File: config.mk
export PLATFORM = asap7
export DESIGN_NAME = ppu_frame_timer
export DESIGN_NICKNAME = d
export VERILOG_FILES = /design/src/rtl/ppu_timing_pkg.sv /design/src/rtl/ppu_dot_divider.sv /design/src/rtl/ppu_frame_timer.sv
export SDC_FILE = /design/constraint.sdc
export NUM_CORES = 1
export LEC_CHECK = 0
export CORE_UTILIZATION = 50
export CORNER = WC
export DETAILED_ROUTE_END_ITERATION = 7
export DONT_BUFFER_PORTS = 1
export PLACE_DENSITY = 0.68
export SETUP_SLACK_MARGIN = 20.0
export SKIP_LAST_GASP = 1
export SYNTH_ARGS = -nofsm -noshare
export SYNTH_HDL_FRONTEND = slang
export SYNTH_SLANG_ARGS = --single-unit
File: constraint.sdc
# times in ps, capacitances in fF
create_clock -name CLK -period 596 [get_ports CLK]
set_input_delay 29.8 -clock CLK [delete_from_list [all_inputs] [get_ports CLK]]
set_output_delay 29.8 -clock CLK [all_outputs]
set_load 3 [all_outputs]
File: src/rtl/ppu_timing_pkg.sv
// Shared frame-timing constants, region encoding and position typedef for the
// PPU frame timer and its divider.
package ppu_timing_pkg;

  localparam int DEF_DIV_NTSC      = 4;
  localparam int DEF_DIV_PAL       = 5;
  localparam int DEF_DOTS_PER_LINE = 341;
  localparam int DEF_LINES_NTSC    = 262;
  localparam int DEF_LINES_PAL     = 312;
  localparam int DEF_VBLANK_LINE   = 241;
  localparam int DEF_CNT_W         = 9;

  typedef enum logic {
    REGION_NTSC = 1'b0,
    REGION_PAL  = 1'b1
  } region_e;

  typedef struct packed {
    logic [DEF_CNT_W-1:0] line;
    logic [DEF_CNT_W-1:0] dot;
  } dot_line_t;

endpackage

File: src/rtl/ppu_dot_divider.sv
// Master-clock divider: emits one dot_ce per DIV_NTSC or DIV_PAL clocks,
// the modulus chosen by the latched region.
module ppu_dot_divider #(
  parameter int DIV_NTSC = 4,
  parameter int DIV_PAL  = 5
) (
  input  logic CLK,
  input  logic RST,
  input  logic region_q,
  output logic dot_ce
);

  localparam int DIV_MAX = (DIV_NTSC > DIV_PAL) ? DIV_NTSC : DIV_PAL;
  localparam int DIV_W   = (DIV_MAX > 1) ? $clog2(DIV_MAX) : 1;
  localparam logic [DIV_W-1:0] TOP_NTSC = DIV_W'(DIV_NTSC - 1);
  localparam logic [DIV_W-1:0] TOP_PAL  = DIV_W'(DIV_PAL - 1);

  logic [DIV_W-1:0] count;
  logic [DIV_W-1:0] countTop;

  // region_q only changes on the dot_ce that wraps the frame, when count
  // is returning to 0, so the modulus switch never truncates a dot.
  assign countTop = region_q ? TOP_PAL : TOP_NTSC;
  assign dot_ce   = (count == countTop);

  always_ff @(posedge CLK or negedge RST) begin
    if (!RST) begin
      count <= '0;
    end else if (dot_ce) begin
      count <= '0;
    end else begin
      count <= count + DIV_W'(1);
    end
  end

endmodule

File: src/rtl/ppu_frame_timer.sv
// PPU frame timer: dot/scanline counters, vblank/NMI generation, odd-frame
// dot skip and runtime NTSC/PAL geometry selection.
module ppu_frame_timer
  import ppu_timing_pkg::*;
#(
  parameter int DIV_NTSC      = DEF_DIV_NTSC,
  parameter int DIV_PAL       = DEF_DIV_PAL,
  parameter int DOTS_PER_LINE = DEF_DOTS_PER_LINE,
  parameter int LINES_NTSC    = DEF_LINES_NTSC,
  parameter int LINES_PAL     = DEF_LINES_PAL,
  parameter int VBLANK_LINE   = DEF_VBLANK_LINE,
  parameter int CNT_W         = DEF_CNT_W
) (
  input  logic             CLK,
  input  logic             RST,
  input  logic             region_pal,
  input  logic             render_en,
  input  logic             nmi_en,
  input  logic             status_rd,
  output logic             dot_ce,
  output logic [CNT_W-1:0] dot,
  output logic [CNT_W-1:0] line,
  output logic             visible,
  output logic             prerender,
  output logic             vblank,
  output logic             set_vblank,
  output logic             clear_vblank,
  output logic             nmi_n,
  output logic             frame_odd,
  output logic             region_q
);

  localparam logic [CNT_W-1:0] DOT_LAST   = CNT_W'(DOTS_PER_LINE - 1);
  localparam logic [CNT_W-1:0] DOT_SKIP   = CNT_W'(DOTS_PER_LINE - 2);
  localparam logic [CNT_W-1:0] LAST_NTSC  = CNT_W'(LINES_NTSC - 1);
  localparam logic [CNT_W-1:0] LAST_PAL   = CNT_W'(LINES_PAL - 1);
  localparam logic [CNT_W-1:0] VBL_LINE   = CNT_W'(VBLANK_LINE);
  // The post-render line sits just before the vblank line; everything
  // above it is visible (240 with the default geometry).
  localparam logic [CNT_W-1:0] POST_LINE  = CNT_W'(VBLANK_LINE - 1);

  region_e          regionQ;
  logic [CNT_W-1:0] lastLine;
  logic             atLastLine;
  logic             atLastDot;
  logic             skipDot;
  logic             atSetPoint;
  logic             raceSeen;

  ppu_dot_divider #(
    .DIV_NTSC (DIV_NTSC),
    .DIV_PAL  (DIV_PAL)
  ) u_divider (
    .CLK      (CLK),
    .RST      (RST),
    .region_q (region_q),
    .dot_ce   (dot_ce)
  );

  always_comb begin
    lastLine     = (regionQ == REGION_PAL) ? LAST_PAL : LAST_NTSC;
    atLastLine   = (line == lastLine);
    atLastDot    = (dot == DOT_LAST);
    skipDot      = (regionQ == REGION_NTSC) && render_en && frame_odd &&
                   atLastLine && (dot == DOT_SKIP);
    atSetPoint   = (line == VBL_LINE) && (dot == '0);
    // A status read anywhere in the set dot period (including its dot_ce
    // clock) cancels this frame's vblank set.
    set_vblank   = dot_ce && atSetPoint && !(raceSeen || status_rd);
    clear_vblank = dot_ce && atLastLine && (dot == '0);
  end

  assign region_q  = (regionQ == REGION_PAL);
  assign visible   = (line < POST_LINE);
  assign prerender = atLastLine;
  assign nmi_n     = !(vblank && nmi_en);

  always_ff @(posedge CLK or negedge RST) begin
    if (!RST) begin
      dot       <= '0;
      line      <= '0;
      frame_odd <= 1'b0;
      regionQ   <= REGION_NTSC;
      vblank    <= 1'b0;
      raceSeen  <= 1'b0;
    end else begin
      if (dot_ce) begin
        if (atLastDot || skipDot) begin
          dot <= '0;
          if (atLastLine) begin
            line      <= '0;
            frame_odd <= ~frame_odd;
            regionQ   <= region_e'(region_pal);
          end else begin
            line <= line + CNT_W'(1);
          end
        end else begin
          dot <= dot + CNT_W'(1);
        end
      end

      if (dot_ce && atSetPoint) begin
        raceSeen <= 1'b0;
      end else if (status_rd && atSetPoint) begin
        raceSeen <= 1'b1;
      end

      if (clear_vblank || status_rd) begin
        vblank <= 1'b0;
      end else if (set_vblank) begin
        vblank <= 1'b1;
      end
    end
  end

endmodule

==> reports/metrics.yaml, run 1 <==
outcome:
  status: "completed"
worst_setup_path:
  setup.worst_path.end_class: "output port"
  arrival_ps: 514
  crit_required_ps: 566
  path_cells: "BUFx2 -> INVx1 -> AND2x2 -> AND5x1 -> NAND2x1 -> OR3x1 -> NOR2x1"
  cpLargestDelayFamily: "simple AND/OR/NAND/NOR gates"
  crit_path_max_fanout: 6
  reg2reg_slack_ps: 84
  path_buf_inv: 2
  worst_setup_path_start_kind: "flip-flop"
  slowest_stage: "DFFASRHQNx1"
  slowest_delay_ps: 110
  worstSetupPathType: "reg2out"
logic_synthesis:
  ys_top_cells_by_area: "DFFASRHQNx1 44%, INVx1 5.0%, AO21x1 4.4%, OR3x1 4.4%, XNOR2x2 4.4%"
  synth-warning-count: 1
  yosys_most_used_dff: "DFFASRHQNx1"
  synth_top_area_share: 0.4351
  synth_commonest_cells: "25 x DFFASRHQNx1, 25 x INVx1, 11 x AO21x1, 11 x OR3x1"
  avgSynthCellArea_um2: 0.1361
  syn_inst: 160
  synthArstFlopShare: 1.000
  ys_types: 31
  synth_seq_cells: 25
  synth_top_cell_by_area: "DFFASRHQNx1"
  netlist_area_um2: 21.78
  synth_seq_area_share: 0.4351
timing:
  max_freq_ghz: 1.838
  slew_violations: 0
  fin_crit_sh: 0.9130
  finalHoldViolCount: 0
  finalSetupViolCount: 0
  relSlewSlack: 0.5678
  setup_tns_ps: 0
  tightest_slew_ps: 138.3
  finClkSkew_ps: 7.916
  rsz0062_at_grt: "false"
  period_minus_slack_ps: 544.2
clocking:
  cts-buffers-inserted: 3
  path_clk_slew_ps: 65
  cts_resized: 0
  cts_max_level: 1
  cts.sinks: 25
  cts_buffer_depth: 2
  clock_latency_ps: 73
  cts_tree: "built"
  cts-root-buf: "BUFx2"
final_layout:
  finalCoreUtilization: 0.5895
  nets: 202
  antenna_cells: 0
  fin_cells: 243
  drive_above_1_share: 0.2923
  area_growth_pct: 14.59
detailed_routing:
  first_pass_iters: 3
  wl_um: 437
  wire_per_inst_um: 1.798
  drtIter0Drc: 60
  viasPerCell: 6.626
  vias: 1610
  drc: 0
  final_antenna_net_count: 0
die:
  row_count: 24
  start_util: 0.5145
  fp.dieH_um: 8.600
  boundaryPins: 33
  dieArea_um2: 73.96
  coreArea_um2: 42.34
  die_x_um: 8.600
grt:
  track_usage: 0.07336
  grt_first_pass_wirelength_um: 708
  grt_max_degree: 17
  overflow: 0
  grt_pass1_vias: 1453
placement:
  io_buffers: 0
  place.gp.congestion: 0.5350
  hpwlAfterDp_um: 338.2
  placed_cells: 230
flow_run:
  max_cap_viol_count: 0
pwr:
  power_leakage_nw: 243.2
  ir_drop_mv: 1.262
  p_per_area_nw_per_um2: 3959
hold_path:
  worstHoldPathType: "in2reg"
==> per-layer routing <==
metal | GRT usage | vias to the layer above | wire [um]
M7 | 0 | - | 0
M4 | 0.03291 | 18 | 60
M1 | - | 579 | -
M6 | 0 | 0 | 0
M5 | 0.01494 | 0 | 11
M2 | 0.1632 | 872 | 153
M3 | 0.1451 | 141 | 211
==> worst register-to-register path, stage delays in order, from the launching register on <==
cell         delay [ps]
DFFASRHQNx1         124
INVx3                31
OR5x1                79
OR3x1                66
OA21x2               71
NOR2x1               65
XNOR2x2              58
==> report_power, final <==
part | internal (mW) | switching, mW
registers | 0.0370 | 0.00779
clock network | 0.00534 | 0.0113
logic | 0.0169 | 0.0202
total | 0.0592 | 0.0393
==> flip-flops by register name, indices dropped and copies added, names as in the netlist <==
signal	cells
dot	9
frame_odd	1
vblank	1
line	9
raceSeen	1
u_divider.count	3
region_q	1
==> final timing paths <==
path,start,endpoint,depth (start not counted)
max in group asynchronous,RST,line[5],5
min reg2reg,vblank,vblank,2
min,status_rd,vblank,4
min in group asynchronous,RST,line[4],4
max,line[0],set_vblank,7
max reg2reg,line[3],line[0],6
==> per-stage QoR <==
stage          area (um^2)  setup slack, ps  total power [mW]  hold slack, ps
3_3_place_gp         24.01            106.0           0.08037           2.160
2_1_floorplan        22.83            124.6           0.07677           1.552
4_1_cts              24.96            54.46           0.09875           6.068
6_report             24.96            51.83           0.09882           8.152
5_1_grt              24.96            34.74            0.1021           7.697
3_5_place_dp         24.01            90.15           0.08129           2.267
==> repair_timing <==
item / 4_1_cts / 5_1_grt
setup buffers: 0 / 0
endpoints found under the hold margin: 28 / 0
hold buffers: 9 / 0
==> layout by cell type (no fill, tap or decap), drive strengths merged <==
cell type	count
OR3	11
AND3	9
XOR2	1
NOR3	1
AO32	1
OA31	1
BUF	14
DFFASRHQN	25
NOR2	4
AND2	7
AO22	2
OA21	9
INV	31
OA211	1
XNOR2	8
OR5	3
TIEHI	25
OR4	9
AND5	1
AOI211	1
AO211	1
AND4	3
AO21	12
NAND2	8
OR2	7
==> final cells by class <==
cell class	count	area, um^2
fillers	217	17.38
repair buffers	10	0.7290
flip-flops and latches	25	9.477
tie cells	25	1.094
multi-input cells	100	10.50
inverters	31	1.473
clock buffers	4	0.2916
well taps	48	1.400
==> logic make-up (layout without fill, tap and decap cells) <==
kind of cell           count (synthesis)  count (layout)  synth area share
AND/OR/NAND/NOR                       63              63            0.2704
XOR/XNOR                               9               9           0.06760
other                                  1              25          0.002008
AO/OA/AOI/OAI                         28              28            0.1439
buffers and inverters                 34              45           0.08099
flip-flops                            25              25            0.4351
Power figures use the tool's default switching activity.
==> run 2, diff against run 1 <==
==> constraint.sdc (replaced) <==
# times in ps, capacitances in fF
create_clock -name CLK -period 596 [get_ports CLK]
set_input_delay 29.8 -clock CLK [delete_from_list [all_inputs] [get_ports CLK]]
set_output_delay 29.8 -clock CLK [all_outputs]
set_load 5 [all_outputs]
==> run 2 against run 1 <==
Against the previous run: die area unchanged; via count is 1.2% lower; wire length down 2.7%; clock power decreased by 3%; clock skew grew 0.098 ps; largest power group unchanged.
==> reports/metrics.yaml, run 2 (synthesis results as in run 1) <==
outcome:
  status: "completed"
timing:
  finalSetupViolCount: 0  # unchanged
  finalHoldViolCount: 0  # unchanged
  tightest_slew_ps: 139.4  # +1.060 ps
  period_minus_slack_ps: 553.3  # +9.150 ps
  rsz0062_at_grt: "false"
  fin_crit_sh: 0.9284  # +0.01535
  setup_tns_ps: 0  # unchanged
  relSlewSlack: 0.5645  # -0.003311
  finClkSkew_ps: 8.014  # +0.09824 ps
  max_freq_ghz: 1.807  # -1.7%
  slew_violations: 0  # unchanged
hold_path:
  hold_depth: 4  # unchanged
  worstHoldPathType: "in2reg"
  hp-start: "status_rd"
  worstHoldEndpoint: "vblank"
pwr:
  cell_internal_pwr_uw: 59.20  # about the same
  power_leakage_nw: 243.2  # about the same
  clock_power_share: 0.160  # -0.009
  p_comb_frac: 0.399  # +0.022
  seqPwrFrac: 0.441  # -0.013
  ir_drop_mv: 1.067  # -15%
  swShare: 0.4146  # +0.01663
  p_per_area_nw_per_um2: 4077  # +3.0%
  switchingPower_uw: 42.09  # +7.0%
  finalPower_uw: 101.5  # +2.7%
clocking:
  clock_latency_ps: 72  # about the same
  cts_tree: "built"
  cts_buffer_depth: 2  # unchanged
  path_clk_slew_ps: 63  # -3 ps
  cts_max_level: 1  # unchanged
  cts-root-buf: "BUFx2"
  cts_setup_buffers: 0  # unchanged
  cts.sinks: 25  # unchanged
  cts-buffers-inserted: 3  # unchanged
detailed_routing:
  final_antenna_net_count: 0  # unchanged
  wl_um: 425  # -2.7%
  first_pass_iters: 4  # +1
  drtIter0Drc: 73  # +22%
  viasPerCell: 6.570  # -0.83%
  vias: 1590  # -1.2%
  wire_per_inst_um: 1.756  # -2.3%
  drc: 0  # unchanged
worst_setup_path:
  crit_required_ps: 566  # about the same
  reg2reg_slack_ps: 77  # -7 ps
  r2r_start: "line[3]"
  setup.worst_path.end_class: "output port"
  crit_path_max_fanout: 6  # unchanged
  worstSetupPathType: "reg2out"
  crit_start: "line[3]"
  rr_endpoint: "line[0]"
  r2r_cells: 6  # unchanged
  worst_setup_path_start_kind: "flip-flop"
  arrival_ps: 524  # +9 ps
grt:
  overflow: 0  # unchanged
  grt_first_pass_wirelength_um: 705  # -0.42%
  grt_pass1_vias: 1458  # +0.34%
  grt_max_degree: 20  # +3
  track_usage: 0.07175  # -0.001601
final_layout:
  nets: 201  # -0.50%
  final_cell_mix: "25 x DFFASRHQNx1, 25 x TIEHIx1, 24 x INVx1, 13 x BUFx2"
  area_growth_pct: 14.32
  fin_cells: 242  # -0.41%
  fin_area_um2: 24.90  # -0.23%
  top_regs: "dot: 9 flops, line: 9 flops, u_divider.count: 3 flops"
  drive_above_1_share: 0.2938  # +0.001507
  antenna_cells: 0  # unchanged
  final.fill_count: 240  # +11%
placement:
  io_buffers: 0  # unchanged
  place_area_um2: 24.01  # unchanged
  hpwlAfterDp_um: 329.7  # -2.5%
  place.gp.congestion: 0.5248  # -1.9%
  placed_cells: 230  # unchanged
die:
  fp.dieH_um: 8.600  # unchanged
  start_util: 0.5145  # unchanged
  coreArea_um2: 42.34  # unchanged
  die_x_um: 8.600  # unchanged
  boundaryPins: 33  # unchanged
  row_count: 24  # unchanged
  dieArea_um2: 73.96  # unchanged
flow_run:
  max_cap_viol_count: 0  # unchanged
[run 2: per-stage QoR]
step / setup WS [ps] / utilization / hold WS [ps]
after CTS: 20.43 / 0.5878 / 7.495
after global placement: 99.30 / 0.5671 / 2.202
after floorplan: 123.7 / - / 1.552
final: 42.68 / 0.5882 / 7.177
after detailed placement: 84.71 / 0.5671 / 2.205
after global routing: 28.19 / 0.5882 / 8.094
[run 2: layout make-up]
class                   instances  area, um^2  area share
flip-flops and latches         25       9.477      0.3806
well taps                      48       1.400     0.05621
inverters                      31       1.487     0.05972
tie cells                      25       1.094     0.04391
clock buffers                   4      0.2916     0.01171
multi-input cells             100       10.50      0.4215
repair buffers                  9      0.6561     0.02635
[run 2: repair_timing]
item / 4_1_cts / 5_1_grt
hold buffers: 8 / 0
resized for setup: 0 / 1
hold endpoints to repair: 28 / 0
setup endpoints to repair: 0 / 1
[run 2: power by group through the flow]
stage | clock network [mW] | logic (mW) | registers, mW
floorplan | 0 | 0.0360 | 0.0444
global placement | 0 | 0.0386 | 0.0453
detailed placement | 0 | 0.0390 | 0.0458
CTS | 0.0164 | 0.0405 | 0.0449
global route | 0.0173 | 0.0422 | 0.0454
finish | 0.0162 | 0.0405 | 0.0448
[run 2: critical path: stages, from the launching register on]
cell and delay [ps]:
DFFASRHQNx1 123, INVx3 36, OR5x1 82, OR3x1 67, INVx1 61, AND3x2 80
[run 2: worst max-delay path by stage]
stage | depth (start not counted) | slack, ps | end
final | 5 | 43 | clear_vblank
after global routing | 5 | 28 | clear_vblank
after CTS | 7 | 20 | set_vblank
after detailed placement | 6 | 85 | line[0]
after global placement | 6 | 99 | line[0]
after floorplan | 7 | 124 | line[1]
[run 2: layer usage]
layer / up-vias / GRT usage / share of wire / wire [um]
M4: 16 / 0.02962 / 0.12 / 53
M6: 0 / 0 / 0 / 0
M2: 886 / 0.1747 / 0.39 / 165
M3: 112 / 0.1295 / 0.46 / 194
M7: - / 0 / 0 / 0
M5: 0 / 0.01667 / 0.028 / 12
M1: 576 / - / - / -
==> run 3, diff against run 2 <==
--- a/config.mk
+++ b/config.mk
@@ -5,10 +5,12 @@
 export SDC_FILE = /design/constraint.sdc
 export NUM_CORES = 1
 export LEC_CHECK = 0
+export CORE_ASPECT_RATIO = 1.75
 export CORE_UTILIZATION = 50
 export CORNER = WC
 export DETAILED_ROUTE_END_ITERATION = 7
 export DONT_BUFFER_PORTS = 1
+export GPL_TIMING_DRIVEN = 0
 export PLACE_DENSITY = 0.68
 export SETUP_SLACK_MARGIN = 20.0
 export SKIP_LAST_GASP = 1
==> run 3 against run 2 <==
Against the previous run: count of clock-buffer cells in the layout stayed put; clock power is 31% higher; largest power group unchanged; critical endpoint unchanged; cell count is 8.3% higher.
==> reports/metrics.yaml, run 3 (synthesis results as in run 1) <==
detailed_routing:
  wl_um: 455  # +7.1%
  vias: 1568  # -1.4%
  drtIter0Drc: 48  # -34%
  final_antenna_net_count: 0  # unchanged
  viasPerCell: 5.985  # -8.9%
  drc: 0  # unchanged
  first_pass_iters: 2  # -2
  wire_per_inst_um: 1.737  # -1.1%
hold_path:
  worstHoldPathType: "in2reg"
final_layout:
  area_growth_pct: 18.74
  top_regs: "dot: 9 flops, line: 9 flops, u_divider.count: 3 flops"
  fin_cells: 262  # +8.3%
  antenna_cells: 0  # unchanged
  nets: 205  # +2.0%
  finalCoreUtilization: 0.6092  # +0.02105
  final.fill_count: 260  # +8.3%
  drive_above_1_share: 0.3081  # +0.01427
  final_cell_mix: "25 x DFFASRHQNx1, 25 x TIEHIx1, 24 x INVx1, 15 x BUFx2"
clocking:
  cts_tree: "built"
  path_clk_slew_ps: 65  # +3 ps
  clock_latency_ps: 75  # +3 ps
  cts_buffer_depth: 2  # unchanged
  cts-root-buf: "BUFx2"
  cts-buffers-inserted: 3  # unchanged
  cts_max_level: 1  # unchanged
  cts.sinks: 25  # unchanged
timing:
  slew_violations: 0  # unchanged
  setup_tns_ps: 0  # unchanged
  max_freq_ghz: 1.797  # -0.59%
  period_minus_slack_ps: 556.6  # +3.261 ps
  tightest_slew_ps: 175.5  # +36.14 ps
  fin_crit_sh: 0.9339  # +0.005472
  relSlewSlack: 0.4515  # -0.1130
  worst_slack_ps: 39.41  # -3.261 ps
  rsz0062_at_grt: "false"
  finClkSkew_ps: 7.317  # -0.6970 ps
  hold_ws_ps: 1.794  # -5.383 ps
  finalSetupViolCount: 0  # unchanged
  finalHoldViolCount: 0  # unchanged
worst_setup_path:
  path_cells: "INVx3 -> OR5x1 -> OR3x1 -> INVx1 -> AND3x2"
  arrival_ps: 527  # +3 ps
  setup.worst_path.end_class: "output port"
  crit_path_max_fanout: 6  # unchanged
  slowest_delay_ps: 125  # +2 ps
  worstSetupPathType: "reg2out"
  cpLargestDelayFamily: "simple AND/OR/NAND/NOR gates"
  crit_required_ps: 566  # about the same
  slowest_stage: "DFFASRHQNx1"
  worst_setup_path_start_kind: "flip-flop"
  path_buf_inv: 2  # unchanged
grt:
  grt_first_pass_wirelength_um: 715  # +1.4%
  track_usage: 0.07474  # +0.002988
  grt_max_degree: 26  # +30%
  grt_pass1_vias: 1531  # +5.0%
  overflow: 0  # unchanged
outcome:
  status: "completed"
flow_run:
  max_cap_viol_count: 0  # unchanged
die:
  dieArea_um2: 75.00  # +1.4%
  boundaryPins: 33  # unchanged
  die_x_um: 6.989  # -19%
  row_count: 32  # +33%
  start_util: 0.5131  # -0.001418
  coreArea_um2: 42.46  # +0.28%
  fp.dieH_um: 10.73  # +25%
pwr:
  power_leakage_nw: 257.1  # +5.7%
  ir_drop_mv: 2.003  # +88%
  p_per_area_nw_per_um2: 4120  # +1.1%
placement:
  pre_cts_ws_ps: 82.07  # -2.638 ps
  io_buffers: 0  # unchanged
  hpwlAfterDp_um: 352.8  # +7.0%
  placed_cells: 248  # +7.8%
  place.gp.congestion: 0.5536  # +5.5%
==> run 3: stage by stage <==
stage	area, um^2	total power, mW
finish	25.86	0.1066
global route	25.86	0.1106
CTS	25.65	0.1070
detailed placement	24.70	0.08496
global placement	24.70	0.08358
floorplan	22.83	0.08039
==> run 3: final cells by class <==
class	count	area, um^2	area share
well taps	64	1.866	0.07215
multi-input cells	100	10.50	0.4059
inverters	31	1.487	0.05750
plain buffers	3	0.2916	0.01127
repair buffers	10	0.7290	0.02818
flip-flops and latches	25	9.477	0.3664
tie cells	25	1.094	0.04228
clock buffers	4	0.4228	0.01635
==> run 3: report_power, final <==
group          switching [mW]  internal (mW)
registers             0.00775         0.0370
logic                  0.0235         0.0168
clock network          0.0117        0.00961
total                  0.0429         0.0634
==> run 3: path summary, 6_finish.rpt <==
kind / from / endpoint / slack [ps] / depth (start not counted)
max in group asynchronous: RST / line[5] / 530 / 3
min reg2reg: vblank / vblank / 114 / 2
max: line[3] / clear_vblank / 39 / 5
min: status_rd / vblank / 2 / 4
max reg2reg: line[3] / line[1] / 73 / 7
min in group asynchronous: RST / dot[5] / 14 / 3
==> run 3: per-layer routing <==
layer | GRT usage | up-vias | wire (um)
M3 | 0.1774 | 98 | 259
M6 | 0 | 0 | 0
M4 | 0.02640 | 18 | 42
M2 | 0.1320 | 868 | 139
M7 | 0 | - | 0
M1 | - | 584 | -
M5 | 0.02402 | 0 | 14
==> run 3: worst register-to-register path, stage by stage (launching register included) <==
cell and delay [ps]:
DFFASRHQNx1 125, INVx3 38, OR5x1 80, OR3x1 68, OA21x2 56, NOR2x1 61, AO32x1 50, BUFx2 28
==> run 3: timing repair <==
item                                    CTS  global route
endpoints found under the hold margin    28             0
gates resized for setup                   1             0
hold buffers                              7             0
setup buffers                             0             3
pin swaps                                 0             0
endpoints found under the setup margin    1             1
